==> config.mk <==
export PLATFORM = asap7
export DESIGN_NAME = constraint_sampler_ctrl_flat
export DESIGN_NICKNAME = d
export VERILOG_FILES = /design/src/rtl/constraint_sampler_pkg.sv /design/src/rtl/constraint_sampler_ctrl_if.sv /design/src/rtl/sampler_lfsr64.sv /design/src/rtl/constraint_sampler_ctrl.sv /design/src/flat_wrapper.sv
export SDC_FILE = /design/constraint.sdc
export NUM_CORES = 1
export LEC_CHECK = 0
export ABC_AREA = 1
export BUFFER_PORTS_ARGS = -buffer_cell BUFx4_ASAP7_75t_R
export CORE_MARGIN = 1.5
export CORE_UTILIZATION = 52
export CORNER = WC
export CTS_CLUSTER_DIAMETER = 50
export DETAILED_ROUTE_END_ITERATION = 12
export GPL_TIMING_DRIVEN = 0
export PLACE_DENSITY = 0.78
export SETUP_SLACK_MARGIN = 2.0
export SLEW_MARGIN = 20
export SYNTH_ARGS = -nofsm -noshare
export SYNTH_HDL_FRONTEND = slang
export SYNTH_HIERARCHICAL = 1
export SYNTH_MINIMUM_KEEP_SIZE = 0
export SYNTH_SLANG_ARGS = --single-unit
export TNS_END_PERCENT = 10
==> constraint.sdc <==
# times in ps, capacitances in fF
create_clock -name clk -period 510 [get_ports clk]
set_input_delay 51 -clock clk [delete_from_list [all_inputs] [get_ports clk]]
set_output_delay 51 -clock clk [all_outputs]
set_load 0.5 [all_outputs]
==> src/rtl/constraint_sampler_pkg.sv <==
// constraint_sampler_pkg: shared types and constants for the constraint sampler.
// Contents: FSM state enum, packed candidate layout (per-variable offset/width),
// LFSR tap mask, reset/zero-seed substitute value and the LFSR step function.
package constraint_sampler_pkg;

  typedef enum logic [2:0] {
    StIdle,
    StGen,
    StEval,
    StEmit,
    StFin
  } state_e;

  localparam int unsigned VAR_BITS = 62;

  localparam int unsigned VAR0_OFF = 0;
  localparam int unsigned VAR0_W   = 13;
  localparam int unsigned VAR1_OFF = 13;
  localparam int unsigned VAR1_W   = 13;
  localparam int unsigned VAR2_OFF = 26;
  localparam int unsigned VAR2_W   = 14;
  localparam int unsigned VAR3_OFF = 40;
  localparam int unsigned VAR3_W   = 14;
  localparam int unsigned VAR4_OFF = 54;
  localparam int unsigned VAR4_W   = 8;

  // Taps 64,63,61,60 (1-based) -> bits 63,62,60,59.
  localparam logic [63:0] LFSR_TAPS    = 64'hD800_0000_0000_0000;
  localparam logic [63:0] DEFAULT_SEED = 64'h1;

  // Fibonacci step: shift left, XOR of tapped bits enters at bit 0.
  function automatic logic [63:0] lfsr_next(input logic [63:0] s);
    return {s[62:0], ^(s & LFSR_TAPS)};
  endfunction

endpackage

==> src/rtl/constraint_sampler_ctrl_if.sv <==
// constraint_sampler_ctrl_if: sample output handshake of the constraint sampler.
// Signals: sample_valid (sampler -> consumer), sample_ready (consumer -> sampler),
// sample_data [VAR_BITS-1:0] (sampler -> consumer).
// Modports: master = sampler side, slave = consumer side.
interface constraint_sampler_ctrl_if;
  import constraint_sampler_pkg::*;

  logic                sample_valid;
  logic                sample_ready;
  logic [VAR_BITS-1:0] sample_data;

  modport master (output sample_valid, output sample_data, input sample_ready);
  modport slave  (input sample_valid, input sample_data, output sample_ready);

endinterface

==> src/rtl/sampler_lfsr64.sv <==
// sampler_lfsr64: 64-bit Fibonacci LFSR with seed load and advance enable.
// Ports: clk, rst_n (sync, active low), load + seed (zero seed replaced by
// DEFAULT_SEED), adv (one step per cycle when high), value = low VAR_BITS bits
// of the current state.
module sampler_lfsr64
  import constraint_sampler_pkg::*;
(
  input  logic                clk,
  input  logic                rst_n,
  input  logic                load,
  input  logic [63:0]         seed,
  input  logic                adv,
  output logic [VAR_BITS-1:0] value
);

  logic [63:0] state_q;

  always_ff @(posedge clk) begin
    if (!rst_n) begin
      state_q <= DEFAULT_SEED;
    end else if (load) begin
      // An all-zero state would lock the LFSR.
      state_q <= (seed == 64'd0) ? DEFAULT_SEED : seed;
    end else if (adv) begin
      state_q <= lfsr_next(state_q);
    end
  end

  assign value = state_q[VAR_BITS-1:0];

endmodule

==> src/rtl/constraint_sampler_ctrl.sv <==
// constraint_sampler_ctrl: drives LFSR candidates into a combinational constraint
// block, accepts those whose masked outputs are all true and emits them over a
// valid/ready handshake until num_samples are produced or a sample runs out of
// retries (timeout).
// Ports: clk, rst_n (sync, active low); seed_load/seed, start/num_samples/cons_mask
// (honoured in IDLE only); cand_vars -> block, cons_in <- block; smp (master
// modport: sample_valid/sample_ready/sample_data); busy, done (pulse), timeout
// (sticky until next start).
// Build option SAMPLER_STATS_EN adds stat_rejects (saturating reject count) and
// stat_fail_hist (sticky OR of failing masked constraints), cleared per run.
module constraint_sampler_ctrl
  import constraint_sampler_pkg::*;
#(
  parameter int unsigned NUM_CONS  = 8,
  parameter int unsigned MAX_TRIES = 1024
) (
  input  logic                      clk,
  input  logic                      rst_n,
  input  logic                      seed_load,
  input  logic [63:0]               seed,
  input  logic                      start,
  input  logic [15:0]               num_samples,
  input  logic [NUM_CONS-1:0]       cons_mask,
  output logic [VAR_BITS-1:0]       cand_vars,
  input  logic [NUM_CONS-1:0]       cons_in,
  constraint_sampler_ctrl_if.master smp,
  output logic                      busy,
  output logic                      done,
  output logic                      timeout
`ifdef SAMPLER_STATS_EN
  ,
  output logic [31:0]               stat_rejects,
  output logic [NUM_CONS-1:0]       stat_fail_hist
`endif
);

  localparam int unsigned TRY_W = (MAX_TRIES > 1) ? $clog2(MAX_TRIES) : 1;
  localparam logic [TRY_W-1:0] TRY_LAST = TRY_W'(MAX_TRIES - 1);

  state_e              state_q;
  logic [VAR_BITS-1:0] cand_q, data_q, lfsr_val;
  logic                valid_q, busy_q, done_q, timeout_q;
  logic [NUM_CONS-1:0] mask_q;
  logic [15:0]         num_q, samp_q, samp_inc;
  logic [TRY_W-1:0]    try_q;
  logic                pass;

  sampler_lfsr64 u_lfsr (
    .clk   (clk),
    .rst_n (rst_n),
    .load  ((state_q == StIdle) && seed_load),
    .seed  (seed),
    .adv   (state_q == StGen),
    .value (lfsr_val)
  );

  // Unmasked constraints count as satisfied.
  assign pass     = &(cons_in | ~mask_q);
  assign samp_inc = samp_q + 16'd1;

  always_ff @(posedge clk) begin
    if (!rst_n) begin
      state_q   <= StIdle;
      cand_q    <= '0;
      data_q    <= '0;
      valid_q   <= 1'b0;
      busy_q    <= 1'b0;
      done_q    <= 1'b0;
      timeout_q <= 1'b0;
      mask_q    <= '0;
      num_q     <= '0;
      samp_q    <= '0;
      try_q     <= '0;
    end else begin
      done_q <= 1'b0;
      unique case (state_q)
        StIdle: begin
          if (start) begin
            busy_q    <= 1'b1;
            timeout_q <= 1'b0;
            if (num_samples == 16'd0) begin
              state_q <= StFin;
              done_q  <= 1'b1;
            end else begin
              num_q   <= num_samples;
              mask_q  <= cons_mask;
              samp_q  <= '0;
              try_q   <= '0;
              state_q <= StGen;
            end
          end
        end
        StGen: begin
          // Fields packed explicitly so the layout lives in one place.
          cand_q  <= {lfsr_val[VAR4_OFF +: VAR4_W], lfsr_val[VAR3_OFF +: VAR3_W],
                      lfsr_val[VAR2_OFF +: VAR2_W], lfsr_val[VAR1_OFF +: VAR1_W],
                      lfsr_val[VAR0_OFF +: VAR0_W]};
          state_q <= StEval;
        end
        StEval: begin
          if (pass) begin
            data_q  <= cand_q;
            valid_q <= 1'b1;
            state_q <= StEmit;
          end else if (try_q == TRY_LAST) begin
            timeout_q <= 1'b1;
            done_q    <= 1'b1;
            state_q   <= StFin;
          end else begin
            try_q   <= try_q + 1'b1;
            state_q <= StGen;
          end
        end
        StEmit: begin
          if (smp.sample_ready) begin
            valid_q <= 1'b0;
            samp_q  <= samp_inc;
            try_q   <= '0;
            if (samp_inc == num_q) begin
              done_q  <= 1'b1;
              state_q <= StFin;
            end else begin
              state_q <= StGen;
            end
          end
        end
        StFin: begin
          busy_q  <= 1'b0;
          state_q <= StIdle;
        end
        default: begin
          busy_q  <= 1'b0;
          state_q <= StIdle;
        end
      endcase
    end
  end

  assign cand_vars        = cand_q;
  assign smp.sample_valid = valid_q;
  assign smp.sample_data  = data_q;
  assign busy             = busy_q;
  assign done             = done_q;
  assign timeout          = timeout_q;

`ifdef SAMPLER_STATS_EN
  logic [31:0]         rej_q;
  logic [NUM_CONS-1:0] hist_q;

  always_ff @(posedge clk) begin
    if (!rst_n) begin
      rej_q  <= '0;
      hist_q <= '0;
    end else if ((state_q == StIdle) && start) begin
      rej_q  <= '0;
      hist_q <= '0;
    end else if ((state_q == StEval) && !pass) begin
      if (~&rej_q) rej_q <= rej_q + 32'd1;
      hist_q <= hist_q | (~cons_in & mask_q);
    end
  end

  assign stat_rejects   = rej_q;
  assign stat_fail_hist = hist_q;
`endif

endmodule
==> src/flat_wrapper.sv <==
// flat-port wrapper written by rule: the top's interface ports become plain ports
module constraint_sampler_ctrl_flat import constraint_sampler_pkg::*;
#(
  parameter int unsigned NUM_CONS  = 8,
  parameter int unsigned MAX_TRIES = 1024
)
  (clk, rst_n, seed_load, seed, start, num_samples, cons_mask, cand_vars, cons_in, busy, done, timeout, smp_sample_valid, smp_sample_data, smp_sample_ready);
  constraint_sampler_ctrl_if smp_i ();
  input  logic clk;
  input  logic rst_n;
  input  logic seed_load;
  input  logic [63:0] seed;
  input  logic start;
  input  logic [15:0] num_samples;
  input  logic [NUM_CONS-1:0] cons_mask;
  output logic [VAR_BITS-1:0] cand_vars;
  input  logic [NUM_CONS-1:0] cons_in;
  output logic busy;
  output logic done;
  output logic timeout;
  output wire logic [$bits(smp_i.sample_valid)-1:0] smp_sample_valid;
  output wire logic [$bits(smp_i.sample_data)-1:0] smp_sample_data;
  input wire logic [$bits(smp_i.sample_ready)-1:0] smp_sample_ready;
  assign smp_sample_valid = smp_i.sample_valid;
  assign smp_sample_data = smp_i.sample_data;
  assign smp_i.sample_ready = smp_sample_ready;
  constraint_sampler_ctrl #(.NUM_CONS(NUM_CONS), .MAX_TRIES(MAX_TRIES)) u_core (.clk(clk), .rst_n(rst_n), .seed_load(seed_load), .seed(seed), .start(start), .num_samples(num_samples), .cons_mask(cons_mask), .cand_vars(cand_vars), .cons_in(cons_in), .smp(smp_i), .busy(busy), .done(done), .timeout(timeout));
endmodule
== Word level (Yosys, flattened, before mapping) ==
Cells that the tools add are included.
Word-level totals
  bits in writable memories: 0
  output and inout bits: 128
  latch bits: 0
  bits of input ports: 101
  flip-flop bits (word level): 245
  memories kept: 0
  word-level logic and storage cells: 86
  memory bits (read-only): 0
Operators by class
  shifts and indexed selects: 0
  multiply operators: 0
  bitwise gates (word level): 4
  $add $sub $neg: 2
  reduce and logical (&&, ||, !) cells: 20
  div/mod/pow operators: 0
  equality and inequality tests: 12
  order comparisons: 0
  muxes and demuxes: 36
Operators with widths (count)
  two-way mux 64 bit: 3
  zero test 64 bit: 1
  XOR reduction 64 bit: 1
  two-way mux 10 bit: 5
  two-way mux 16 bit: 3
  one-hot mux 16 bit (2 select lines): 1
  one-hot mux 10 bit (3 select lines): 1
  two-way mux 3 bit: 6
  adder 16 x 1 -> 16 bit (second input constant): 1
  equality test 16 bit: 1
  zero test 16 bit: 1
  two-way mux 1 bit: 12
  one-hot mux 3 bit (4 select lines): 1
  adder 10 x 1 -> 10 bit (second input constant): 1
  equality test 10 bit (second input constant): 1
  != test 2 bit (second input constant): 5
  AND reduction 9 bit: 1
  NOT 8 bit: 1
  bitwise OR 8 bit: 1
  AND reduction 4 bit: 2
  AND reduction 8 bit: 1
  nonzero test 2 bit: 4
  equality test 3 x 2 -> 1 bit (second input constant): 2
  one-hot mux 1 bit (2 select lines): 3
  other kinds (11): 15

== Depth between registers and ports, before layout ==
Gate-level depths: netlist of the first run.
  depth after elaboration: 5
  mapped depth: 13

== Hierarchy ==
Netlist of the first run, hierarchy kept.
Modules (own cells, without submodules)
  constraint_sampler_ctrl: cells an instance 1045, instances 1, area each 127.910 um2
  sampler_lfsr64: cells an instance 547, instances 1, area each 58.174 um2

== Worst setup path before layout of the first run ==
Ideal clock, no wire load.
  kind: register to register
  from: register u_core.try_q[0]
  to: register u_core.try_q[5]
  buffers on the path: 0
  cell stages (with the launch flop): 14
  period minus slack after synthesis: 514.6 ps
  required time: 480.0 ps
  slack: -4.6 ps
  arrival time: 484.7 ps
  cell sequence: DFFHQNx1 NOR2x2 AND2x4 NAND2x2 NOR2x2 NAND2x2 NOR2x2 NAND2x2 NOR2x2 NAND2x2 AOI21x1 INVx4 NAND2x1 AOI21x1
Between the ends
  longest elaborated chain between the ends: 4
  elaborated cells on any way between the ends: 7
RTL lines
  start: declaration: RTL line constraint_sampler_ctrl.sv:45  | logic [TRY_W-1:0] try_q;
  start signal: assignment: RTL line constraint_sampler_ctrl.sv:110  | try_q <= try_q + 1'b1;
  adder 10 x 1 -> 10 bit: RTL line constraint_sampler_ctrl.sv:110
  two-way mux 10 bit: RTL line constraint_sampler_ctrl.sv:105  | end else if (try_q == TRY_LAST) begin
  two-way mux 10 bit: RTL line constraint_sampler_ctrl.sv:101  | if (pass) begin
  one-hot mux 10 bit (3 select lines): RTL line constraint_sampler_ctrl.sv:76  | unique case (state_q)
Several ways; a longest one is shown, not always the timed one. The select of a mux whose other input is x is not followed.
A chain may end at the register's enable or synchronous reset.

== Worst setup path after layout of the first run ==
  from: register u_core.state_q[2]
  to: register u_core.data_q[20] (netlist: u_core/smp.sample_data[20])
Between the ends
  longest elaborated chain between the ends: 2
RTL lines
  start: declaration: RTL line constraint_sampler_ctrl.sv:40  | state_e state_q;
  start signal: assignment: RTL line constraint_sampler_ctrl.sv:63  | state_q <= StIdle;
  start signal: assignment: RTL line constraint_sampler_ctrl.sv:82  | state_q <= StFin;
  start signal: assignment: RTL line constraint_sampler_ctrl.sv:89  | state_q <= StGen;
  equality test 3 x 2 -> 1 bit: RTL line constraint_sampler_ctrl.sv:76
  AND reduction 9 bit (no line)
  end signal: assignment: RTL line constraint_sampler_ctrl.sv:102  | data_q <= cand_q;
  end: declaration: RTL line constraint_sampler_ctrl.sv:41  | logic [VAR_BITS-1:0] cand_q, data_q, lfsr_val;
No other way between the ends.

==> key figures, run 1 <==
Pwr
  • Maximum vdd drop: 3.45 mV
  • Pwr per Cell Area: 10000 nW/um^2
  • Leak: 3320 nW

Timing
  • Slew Limit Fails: 0
  • Hold Fails Final Rpt: 0
  • FMAX: 1990 MHz
  • Final worst path period need: 502 ps
  • Clk_skew: 14.2 ps
  • Setup violators final: 0
  • Period utilisation layout: 0.984
  • RSZ-0062 raised after global routing: true
  • Worst Tran Pin Value: 92.4 ps
  • Final worst slack: 8.37 ps
  • Slew margin rel.: 0.711

Synthesis
  • Synth Flop Type: DFFHQNx1
  • Netlist cell types: 32
  • Synth Net Count: 1693
  • Synth top area share: 0.384
  • Synth top area cells: DFFHQNx1 (38%), OA21x2 (12%), BUFx2 (9.1%)
  • Async set-reset flop share out of synthesis: 0
  • Synthesized area: 186 um^2
  • Register area share after synthesis: 0.384
  • Synth Register Bits: 245
  • Mapped Cells: 1592
  • Yosys top cell by area: DFFHQNx1
  • Warning count from the yosys run: 34
  • Mean Syn Cell Area: 0.117 um^2

Min path
  • Hold WC Path Type: primary input to register

Finish
  • # fillers: 1818
  • Final core occ: 0.669
  • Layout area overhead: 26.5%
  • Layout cell share with drive strength beyond 1: 0.524
  • NumNets Final: 2141
  • ANT cells: 0
  • Multi-input logic area: 86.4 um^2
  • Reg area: 71.4 um^2

Floorplan
  • Core area: 352 um^2
  • I/O Pins: 229
  • Rows: 69
  • Die area: 480 um^2
  • Width of the die: 21.9 um
  • Initial Util: 0.528
  • Die H: 21.9 um

Critical path
  • Critical path, cell by cell: BUFx2 -> AND3x1 -> INVx2 -> NOR2x2 -> BUFx4f -> BUFx2 -> OA21x2 -> OA21x2
  • CP Class: register to register
  • CP max stage cell: DFFHQNx1
  • CP Max Fanout: 10
  • Crit path launch type: register
  • CP Capture Type: register
  • Worst path required time: 631 ps
  • Max incr delay on CP: 112 ps
  • CP arrival: 623 ps

Route
  • DRT antenna net count: 0
  • Final wirelength: 4560 um
  • Via/cell ratio: 6.64
  • WL/cell: 2.07 um
  • Initial DRC count: 277
  • Vias: 14600
  • # DRC: 0
  • Initial DRT Pass Iterations: 4

GRT
  • Global route total overflow: 0
  • Number of global-route vias before repair: 13500
  • First-pass GRT wire length: 6880 um
  • Largest net degree at the start of global routing: 15
  • Total track usage: 0.109

Clocking
  • Total CTS buffers: 30
  • CTS sink count: 245
  • CTS tree: done
  • Root buf cell: BUFx4
  • Clk Latency, worst-skew pair: 149 ps
  • Clock Path Buffers: 3
  • Htree depth: 1
  • Clk pin slew, worst setup/hold paths: 24 ps

Place
  • DP HPWL: 3440 um
  • Gpl congestion: 0.583
  • Port bufs: 227
  • Setup Slack @ Placement: -45.9 ps

Job
  • Max-Cap Viols: 0

Status
  • Outcome: completed
## stage by stage
step	instance area (um^2)	TNS [ps]	power, mW	cells	hold slack (ps)
3_5_place_dp	213	-3272	1.96	1957	78.1
5_1_grt	235	-106	2.44	2197	0.497
4_1_cts	232	-5.02	2.35	2158	0.174
2_1_floorplan	186	-13.9	1.67	1592	58.1
3_3_place_gp	213	-3147	1.95	1957	77.3
6_report	235	0	2.36	2197	9.90
## worst paths after layout
kind,cells after the start,startpoint,slack (ps),endpoint
setup / recovery,8,u_core/state_q[2],8,u_core/smp.sample_data[20]
hold / removal,5,seed[63],10,u_core/u_lfsr/state_q[63]
setup reg to reg,8,u_core/state_q[2],8,u_core/smp.sample_data[20]
hold reg to reg,1,u_core/try_q[2],78,u_core/try_q[2]
## synthesized netlist by cell type, types with 3 or more instances
cell / count
INVx1: 243
NOR2x1: 86
NOR2x2: 8
AO21x1: 22
INVx2: 4
XOR2x2: 14
BUFx2: 232
OA211x2: 83
BUFx3: 3
NAND2x2: 6
BUFx6f: 3
AND3x1: 75
AOI21x1: 30
AND2x2: 25
OA21x2: 213
DFFHQNx1: 245
NAND3x1: 8
OR4x1: 5
OAI21x1: 24
NAND2x1: 126
OR3x1: 120
## power by group
| group | total, mW | switching (mW) | internal, mW |
|---|---|---|---|
| Clock | 0.368 | 0.157 | 0.211 |
| Combinational | 1.20 | 0.560 | 0.635 |
| Sequential | 0.795 | 0.0664 | 0.728 |
| Total | 2.36 | 0.784 | 1.57 |
## kinds of logic (layout without fill, tap and decap cells)
group,after synthesis,in the layout,synth area share
buffers and inverters,487,954,0.154
and+or+nand+nor,467,467,0.231
AOI/OAI and AO/OA,376,376,0.216
DFF,245,245,0.384
xor gates and xnor gates,17,17,0.0147
## worst max-delay path: cells and delay by family (launching register included)
| family | cells | cell delay (ps) |
|---|---|---|
| DFF | 1 | 112 |
| and+or+nand+nor | 2 | 94 |
| buffers and inverters | 4 | 188 |
| AOI/OAI and AO/OA | 2 | 75 |
## layout by cell type, fill, tap and decap left out, drive strengths merged
master	synthesis	routed
BUF	238	704
INV	249	250
DFFHQN	245	245
OA21	213	213
NAND2	132	132
OR3	120	120
NOR2	94	94
OA211	83	83
AND3	75	75
AOI21	30	30
AND2	27	27
OAI21	24	24
AO21	22	22
XOR2	15	15
NAND3	9	9
OR4	5	5
NOR3	3	3
OAI22	2	2
OR2	2	2
XNOR2	2	2
AOI211	1	1
AO221	1	1
## area by class of cell
class                      instances  share of cell area
sequential                       245               0.303
clock buffer                      50              0.0315
timing repair buffer             416               0.158
tap                              138              0.0171
buffer                           238              0.0757
multi-input combinational        860               0.367
inverter                         249              0.0474
clock inverter                     1            0.000310
## metal layers
| metal | vias to the layer above | routed length, um | track usage |
|---|---|---|---|
| M1 | 5879 | - | - |
| M2 | 7668 | 1650 | 0.237 |
| M3 | 843 | 2270 | 0.236 |
| M4 | 199 | 445 | 0.0284 |
| M5 | 0 | 182 | 0.0261 |
| M6 | 0 | 0 | 0 |
| M7 | - | 0 | 0 |
## repair_timing
action	in CTS	in global routing
setup buffers	9	23
hold buffers	141	16
pin swaps	1	13
hold endpoints to repair	94	16
setup endpoints to repair	140	45
gates resized for setup	13	13
## sequential cells by signal (all words and copies together) (netlist names), 3 cells and up
name / cells
u_core/try_q: 10
u_core/state_q: 3
u_core/smp.sample_data: 62
u_core/num_q: 16
u_core/cand_vars: 62
u_core/samp_q: 16
u_core/u_lfsr/state_q: 64
u_core/mask_q: 8
Power figures use the tool's default switching activity.
==> run 2: changes to the inputs <==
Settings changed: CORE_UTILIZATION 52 to 53, CTS_BUF_LIST set to BUFx8_ASAP7_75t_R, PLACE_DENSITY 0.78 to 0.8.
Clock period 510 ps to 430 ps, I/O delays scaled along.
==> run 2 against run 1 <==
The run now ends with setup timing unresolved; critical path depth up 5; maximum frequency up 2.0%; utilization up 1.9 points; sequential power up 19%; final area up 0.15%; count of clock-buffer cells in the layout down 9; hold slack worse by 1.2 ps; clock skew down 4.5 ps; routed wire length down 0.26%; die area down 1.6%; clock power up 21%; combinational power up 27%; critical path type unchanged.
==> key figures, run 2 (same netlist as run 1, synthesis figures left out) <==
Finish
  • Final core occ: 0.687 (+0.0187)
  • Layout area overhead: 26.7%
  • Final std cells w/o fill: 2147 (-2.3%)
  • NumNets Final: 2093 (-2.2%)
  • Max reg flops: 64 (unchanged)
  • Reg area: 71.4 um^2 (unchanged)
  • Multi-input logic area: 87.1 um^2 (+0.81%)
  • Most frequent cells in the layout: BUFx2 (318), DFFHQNx1 (245), INVx1 (242)
  • Layout cell share with drive strength beyond 1: 0.515 (-0.00889)
  • Biggest register: u_core/u_lfsr/state_q
  • ANT cells: 0 (unchanged)
  • # fillers: 1713 (-5.8%)
  • Most common cell after layout, fill and taps aside: BUFx2

Pwr
  • Total power: 2.91 mW (+23%)
  • Pwr per Cell Area: 12300 nW/um^2 (+23%)
  • Maximum vdd drop: 5.12 mV (+48%)
  • Leak: 3410 nW (+2.9%)

Timing
  • Slew Limit Fails: 0 (unchanged)
  • Min Hold Slack: 8.74 ps (-1.16 ps)
  • Period utilisation layout: 1.14 (+0.161)
  • Slew margin rel.: 0.717 (+0.00531)
  • Clk_skew: 9.76 ps (-4.46 ps)
  • Hold Fails Final Rpt: 0 (unchanged)
  • FMAX: 2030 MHz (+2.0%)
  • Post-route setup TNS: -830 ps (-830 ps)
  • Worst Tran Pin Value: 90.7 ps (-1.70 ps)
  • Final worst slack: -62.0 ps (-70.3 ps)
  • RSZ-0062 raised after global routing: true
  • Final worst path period need: 492 ps (-9.66 ps)
  • Setup violators final: 77 (+77)

Critical path
  • CP max stage cell: DFFHQNx1
  • Depth of the most critical reg-to-reg path: 13 (+5)
  • RR Endpoint: u_core/done
  • Crit path launch type: register
  • Worst path required time: 543 ps (-88 ps)
  • CP arrival: 605 ps (-18 ps)
  • CP Max Fanout: 4 (-6)
  • Max incr delay on CP: 97 ps (-15 ps)
  • CP Class: register to register
  • CP Capture Type: register
  • FF-to-FF Start: u_core/samp_q[1]
  • Critical path, cell by cell: NOR2x2 -> BUFx6f -> BUFx2 -> XOR2x2 -> NOR2x1 -> OAI21x1 -> NOR2x1 -> NAND2x1 -> NOR2x2 -> NAND2x1 -> NOR2x1 -> NAND3x1 -> AOI21x1
  • Reg2reg setup slack: -62 ps (-70 ps)
  • Most used cell, CP: NOR2x1

Route
  • # DRC: 0 (unchanged)
  • Initial DRT Pass Iterations: 4 (unchanged)
  • Via/cell ratio: 6.72 (+1.2%)
  • Vias: 14400 (-1.1%)
  • WL/cell: 2.12 um (+2.1%)
  • Final wirelength: 4540 um (-0.26%)
  • Initial DRC count: 307 (+11%)
  • DRT antenna net count: 0 (unchanged)

Floorplan
  • Width of the die: 21.7 um (-0.82%)
  • I/O Pins: 229 (unchanged)
  • Core area: 343 um^2 (-2.6%)
  • Die H: 21.7 um (-0.82%)
  • Initial Util: 0.542 (+0.0140)
  • Die area: 472 um^2 (-1.6%)
  • Rows: 68 (-1.4%)

Status
  • Outcome: finished with violations
  • Failing checks: setup timing

Clocking
  • Root buf cell: BUFx8
  • CTS sink count: 245 (unchanged)
  • CTS tree: done
  • Clk pin slew, worst setup/hold paths: 23 ps (about the same)
  • Htree depth: 1 (unchanged)
  • Total CTS buffers: 31 (+3.3%)
  • Clock Path Buffers: 3 (unchanged)
  • Clk Latency, worst-skew pair: 125 ps (-24 ps)

Place
  • Gpl congestion: 0.573 (-1.9%)
  • Port bufs: 227 (unchanged)
  • Placed insts: 1955 (-0.10%)
  • DP HPWL: 3400 um (-1.3%)

GRT
  • Number of global-route vias before repair: 13100 (-2.7%)
  • First-pass GRT wire length: 6890 um (about the same)
  • Global route total overflow: 0 (unchanged)
  • Largest net degree at the start of global routing: 17 (+2)
  • Total track usage: 0.111 (+0.00182)

Min path
  • Min-Delay Endpoint: u_core/mask_q[3]
  • Hold WC Path Type: primary input to register
  • Min-Delay Path Depth: 3 (-2)
  • Min-delay src: cons_mask[3]

Job
  • Max-Cap Viols: 0 (unchanged)
[run 2: layout make-up]
cell class | instances | share of cell area
Buffer | 238 | 0.0852
Clock buffer | 41 | 0.0304
Clock inverter | 11 | 0.00254
Inverter | 249 | 0.0483
Multi-Input combinational cell | 861 | 0.369
Sequential cell | 245 | 0.303
Tap cell | 136 | 0.0168
Timing Repair Buffer | 366 | 0.144
[run 2: how the worst max path moves through the flow]
stage / start / endpoint / cells after the start
floorplan: u_core/try_q[0] / u_core/try_q[5] / 13
global placement: u_core/state_q[0] / u_core/smp.sample_data[56] / 8
detailed placement: u_core/try_q[0] / u_core/try_q[6] / 13
CTS: u_core/samp_q[0] / u_core/done / 13
global route: u_core/samp_q[0] / u_core/done / 14
finish: u_core/samp_q[1] / u_core/done / 13
[run 2: per-layer routing]
layer | routed length (um) | vias up | part of all wire | global-route usage
M2 | 1680 | 7623 | 0.37 | 0.247
M4 | 432 | 204 | 0.095 | 0.0308
M7 | 0 | - | 0 | 0
M5 | 185 | 2 | 0.041 | 0.0268
M3 | 2250 | 819 | 0.50 | 0.234
M1 | - | 5783 | - | -
M6 | 0 | 2 | 0 | 0
[run 2: what timing repair did]
action	in CTS	in global routing
pin swaps	21	24
hold buffers	73	0
gates resized for setup	87	51
setup endpoints to repair	172	164
endpoints found under the hold margin	75	0
setup buffers	39	25
gates cloned	1	2
[run 2: power breakdown]
| part | internal, mW | total (mW) | switching [mW] |
|---|---|---|---|
| Combinational | 0.828 | 1.52 | 0.691 |
| Sequential | 0.864 | 0.943 | 0.0787 |
| Clock | 0.256 | 0.444 | 0.188 |
[run 2: worst max-delay path: cells and delay by family (launching register included)]
kind	cells	cell delay [ps]
and+or+nand+nor	8	212
DFF	1	97
buffers and inverters	2	70
xor gates and xnor gates	1	51
AOI/OAI and AO/OA	2	49
[run 2: metrics by stage]
stage	cell area (um^2)	setup slack [ps]
2_1_floorplan	186	-84.0
3_3_place_gp	213	-116
3_5_place_dp	213	-121
4_1_cts	232	-49.0
5_1_grt	236	-76.4
6_report	236	-62.0
==> run 3: changes to the inputs <==
Settings changed: CAP_MARGIN set to 10, PLACE_DENSITY 0.8 to unset, PLACE_DENSITY_LB_ADDON set to 0.1, REMOVE_ABC_BUFFERS set to 1.
==> run 3 against run 2 <==
The flow still finishes with violations (setup timing); global-route usage down 0.48 points; sequential cell count unchanged; first-iteration DRC count down 7.5%; final area down 2.6%; critical path type unchanged.
==> key figures, run 3 (same netlist as run 1, synthesis figures left out) <==
Timing
  • Clk_skew: 9.31 ps (-0.451 ps)
  • FMAX: 2120 MHz (+4.4%)
  • Final worst slack: -41.1 ps (+20.9 ps)
  • Min Hold Slack: 7.37 ps (-1.37 ps)
  • Setup violators final: 114 (+48%)
  • Period utilisation layout: 1.10 (-0.0485)
  • Worst Tran Pin Value: 122 ps (+31.3 ps)
  • Final worst path period need: 471 ps (-20.9 ps)
  • Slew margin rel.: 0.619 (-0.0980)
  • RSZ-0062 raised after global routing: true
  • Slew Limit Fails: 0 (unchanged)
  • Hold Fails Final Rpt: 0 (unchanged)

Critical path
  • FF-to-FF Start: u_core/state_q[2]
  • CP max stage cell: DFFHQNx1
  • Max incr delay on CP: 114 ps (+17 ps)
  • Depth of the most critical reg-to-reg path: 10 (-3)
  • CP delay by family, top: compound AO/OA/AOI/OAI gates
  • Worst path required time: 531 ps (-12 ps)
  • Critical path, cell by cell: AND2x4 -> INVx8 -> OR3x1 -> OA21x2 -> OAI21x1 -> NOR3x2 -> AOI21x1 -> BUFx6f -> OAI21x1 -> AOI21x1
  • CP Class: register to register
  • RR Endpoint: u_core/try_q[4]
  • CP Max Fanout: 7 (+3)
  • CP arrival: 572 ps (-32 ps)
  • Crit path launch type: register
  • Reg2reg setup slack: -41 ps (+21 ps)
  • Critical path buffers and inverters: 2 (unchanged)
  • CP Capture Type: register

Finish
  • Most frequent cells in the layout: INVx1 (248), DFFHQNx1 (244), BUFx4 (227)
  • Layout cell share with drive strength beyond 1: 0.474 (-0.0410)
  • ANT cells: 0 (unchanged)
  • Most common cell after layout, fill and taps aside: INVx1
  • Biggest register: u_core/u_lfsr/state_q
  • Layout area overhead: 23.5%
  • Post-Layout Inst Area: 230 um^2 (-2.6%)
  • Max reg flops: 64 (unchanged)
  • NumNets Final: 1938 (-7.4%)

GRT
  • First-pass GRT wire length: 6700 um (-2.7%)
  • Total track usage: 0.106 (-0.00477)
  • Global route total overflow: 0 (unchanged)
  • Number of global-route vias before repair: 12900 (-1.4%)
  • Largest net degree at the start of global routing: 89 (+72)

Route
  • M3 wire len: 2120 um (-5.6%)
  • DRT M2 WL: 1680 um (unchanged)
  • WL/cell: 2.19 um (+3.4%)
  • Initial DRT Pass Iterations: 4 (unchanged)
  • M4 wire length: 350 um (-19%)
  • # DRC: 0 (unchanged)
  • DRT antenna net count: 0 (unchanged)
  • Initial DRC count: 284 (-7.5%)
  • Final wirelength: 4360 um (-4.0%)
  • Via/cell ratio: 6.86 (+2.1%)
  • Vias: 13700 (-5.2%)

Place
  • Dpl cell area: 203 um^2 (-4.7%)
  • Setup Slack @ Placement: -246 ps (-124 ps)
  • DP HPWL: 2990 um (-12%)
  • Gpl congestion: 0.560 (-2.3%)
  • Port bufs: 228 (+0.44%)

Clocking
  • Clk Latency, worst-skew pair: 125 ps (about the same)
  • Clk pin slew, worst setup/hold paths: 22 ps (-2 ps)
  • Clock Path Buffers: 3 (unchanged)
  • Total CTS buffers: 31 (unchanged)
  • CTS tree: done
  • CTS sink count: 245 (unchanged)
  • Htree depth: 1 (unchanged)
  • Root buf cell: BUFx8

Floorplan
  • Rows: 68 (unchanged)
  • Initial Util: 0.542 (unchanged)
  • I/O Pins: 229 (unchanged)
  • Die H: 21.7 um (unchanged)
  • Die area: 472 um^2 (unchanged)
  • Core area: 343 um^2 (unchanged)
  • Width of the die: 21.7 um (unchanged)

Min path
  • Min-delay src: cons_mask[6]
  • Min-Delay Path Depth: 3 (unchanged)
  • Min-Delay Endpoint: u_core/mask_q[6]
  • Hold WC Path Type: primary input to register

Job
  • Max-Cap Viols: 0 (unchanged)

Pwr
  • Pwr per Cell Area: 12400 nW/um^2 (+0.73%)
  • Maximum vdd drop: 3.98 mV (-22%)
  • Leak: 3370 nW (-1.4%)

Status
  • Outcome: finished with violations
  • Failing checks: setup timing
## run 3: changes by cell type in the layout (fill, tap and decap cells not counted), sizes merged
cell | before | now
BUF | 645 | 486
INV | 260 | 267
NOR2 | 95 | 94
## run 3: timing repair
item                                    4_1_cts  5_1_grt
hold buffers                                 84        2
endpoints found under the hold margin        83        2
pin swaps                                    67       47
resized for setup                            90       33
endpoints found under the setup margin      218      189
cloned                                        4        3
setup buffers                                74       18
## run 3: worst max path at each step
| stage | start | end | slack (ps) | depth (start not counted) |
|---|---|---|---|---|
| final | u_core/state_q[2] | u_core/try_q[4] | -41 | 10 |
| after global routing | u_core/samp_q[0] | u_core/state_q[2] | -57 | 13 |
| after CTS | u_core/samp_q[0] | u_core/state_q[2] | -35 | 13 |
| after detailed placement | u_core/state_q[0] | u_core/u_lfsr/state_q[56] | -246 | 11 |
| after global placement | u_core/state_q[0] | u_core/state_q[1] | -1222 | 6 |
| after floorplan | u_core/state_q[0] | u_core/state_q[1] | -756 | 6 |
## run 3: final cells by class
class                      count  area (um^2)
timing repair buffer         449         48.0
clock inverter                17        0.875
sequential                   245         71.5
inverter                     249         11.6
fill                        1818          113
timing repair inverter         1        0.102
multi-input combinational    860         87.3
tap                          136         3.97
clock buffer                  37         6.47
## run 3: tightest hold or removal path, cell delays in order
cell and delay [ps]:
BUFx2 23, BUFx4 37, OA211x2 47
## run 3: stage by stage
step / util / TNS [ps] / power [mW] / std cells
6_report: 0.670 / -2581 / 2.85 / 1994
5_1_grt: 0.670 / -3764 / 2.95 / 1994
4_1_cts: 0.661 / -928 / 2.82 / 1971
3_5_place_dp: 0.593 / -25401 / 2.25 / 1759
3_3_place_gp: 0.571 / -203360 / 2.06 / 1718
2_1_floorplan: - / -122678 / 1.85 / 1354
## run 3: power by group
group | total, mW | internal, mW | switching (mW)
Combinational | 1.49 | 0.811 | 0.672
Clock | 0.424 | 0.234 | 0.191
Sequential | 0.944 | 0.864 | 0.0793
Total | 2.85 | 1.91 | 0.942
## run 3: per-layer routing
metal,track usage,vias up,share of wire
M7,0,-,0
M6,0,2,0
M5,0.0318,2,0.049
M4,0.0320,191,0.080
M3,0.220,750,0.49
M2,0.233,7265,0.38
M1,-,5474,-
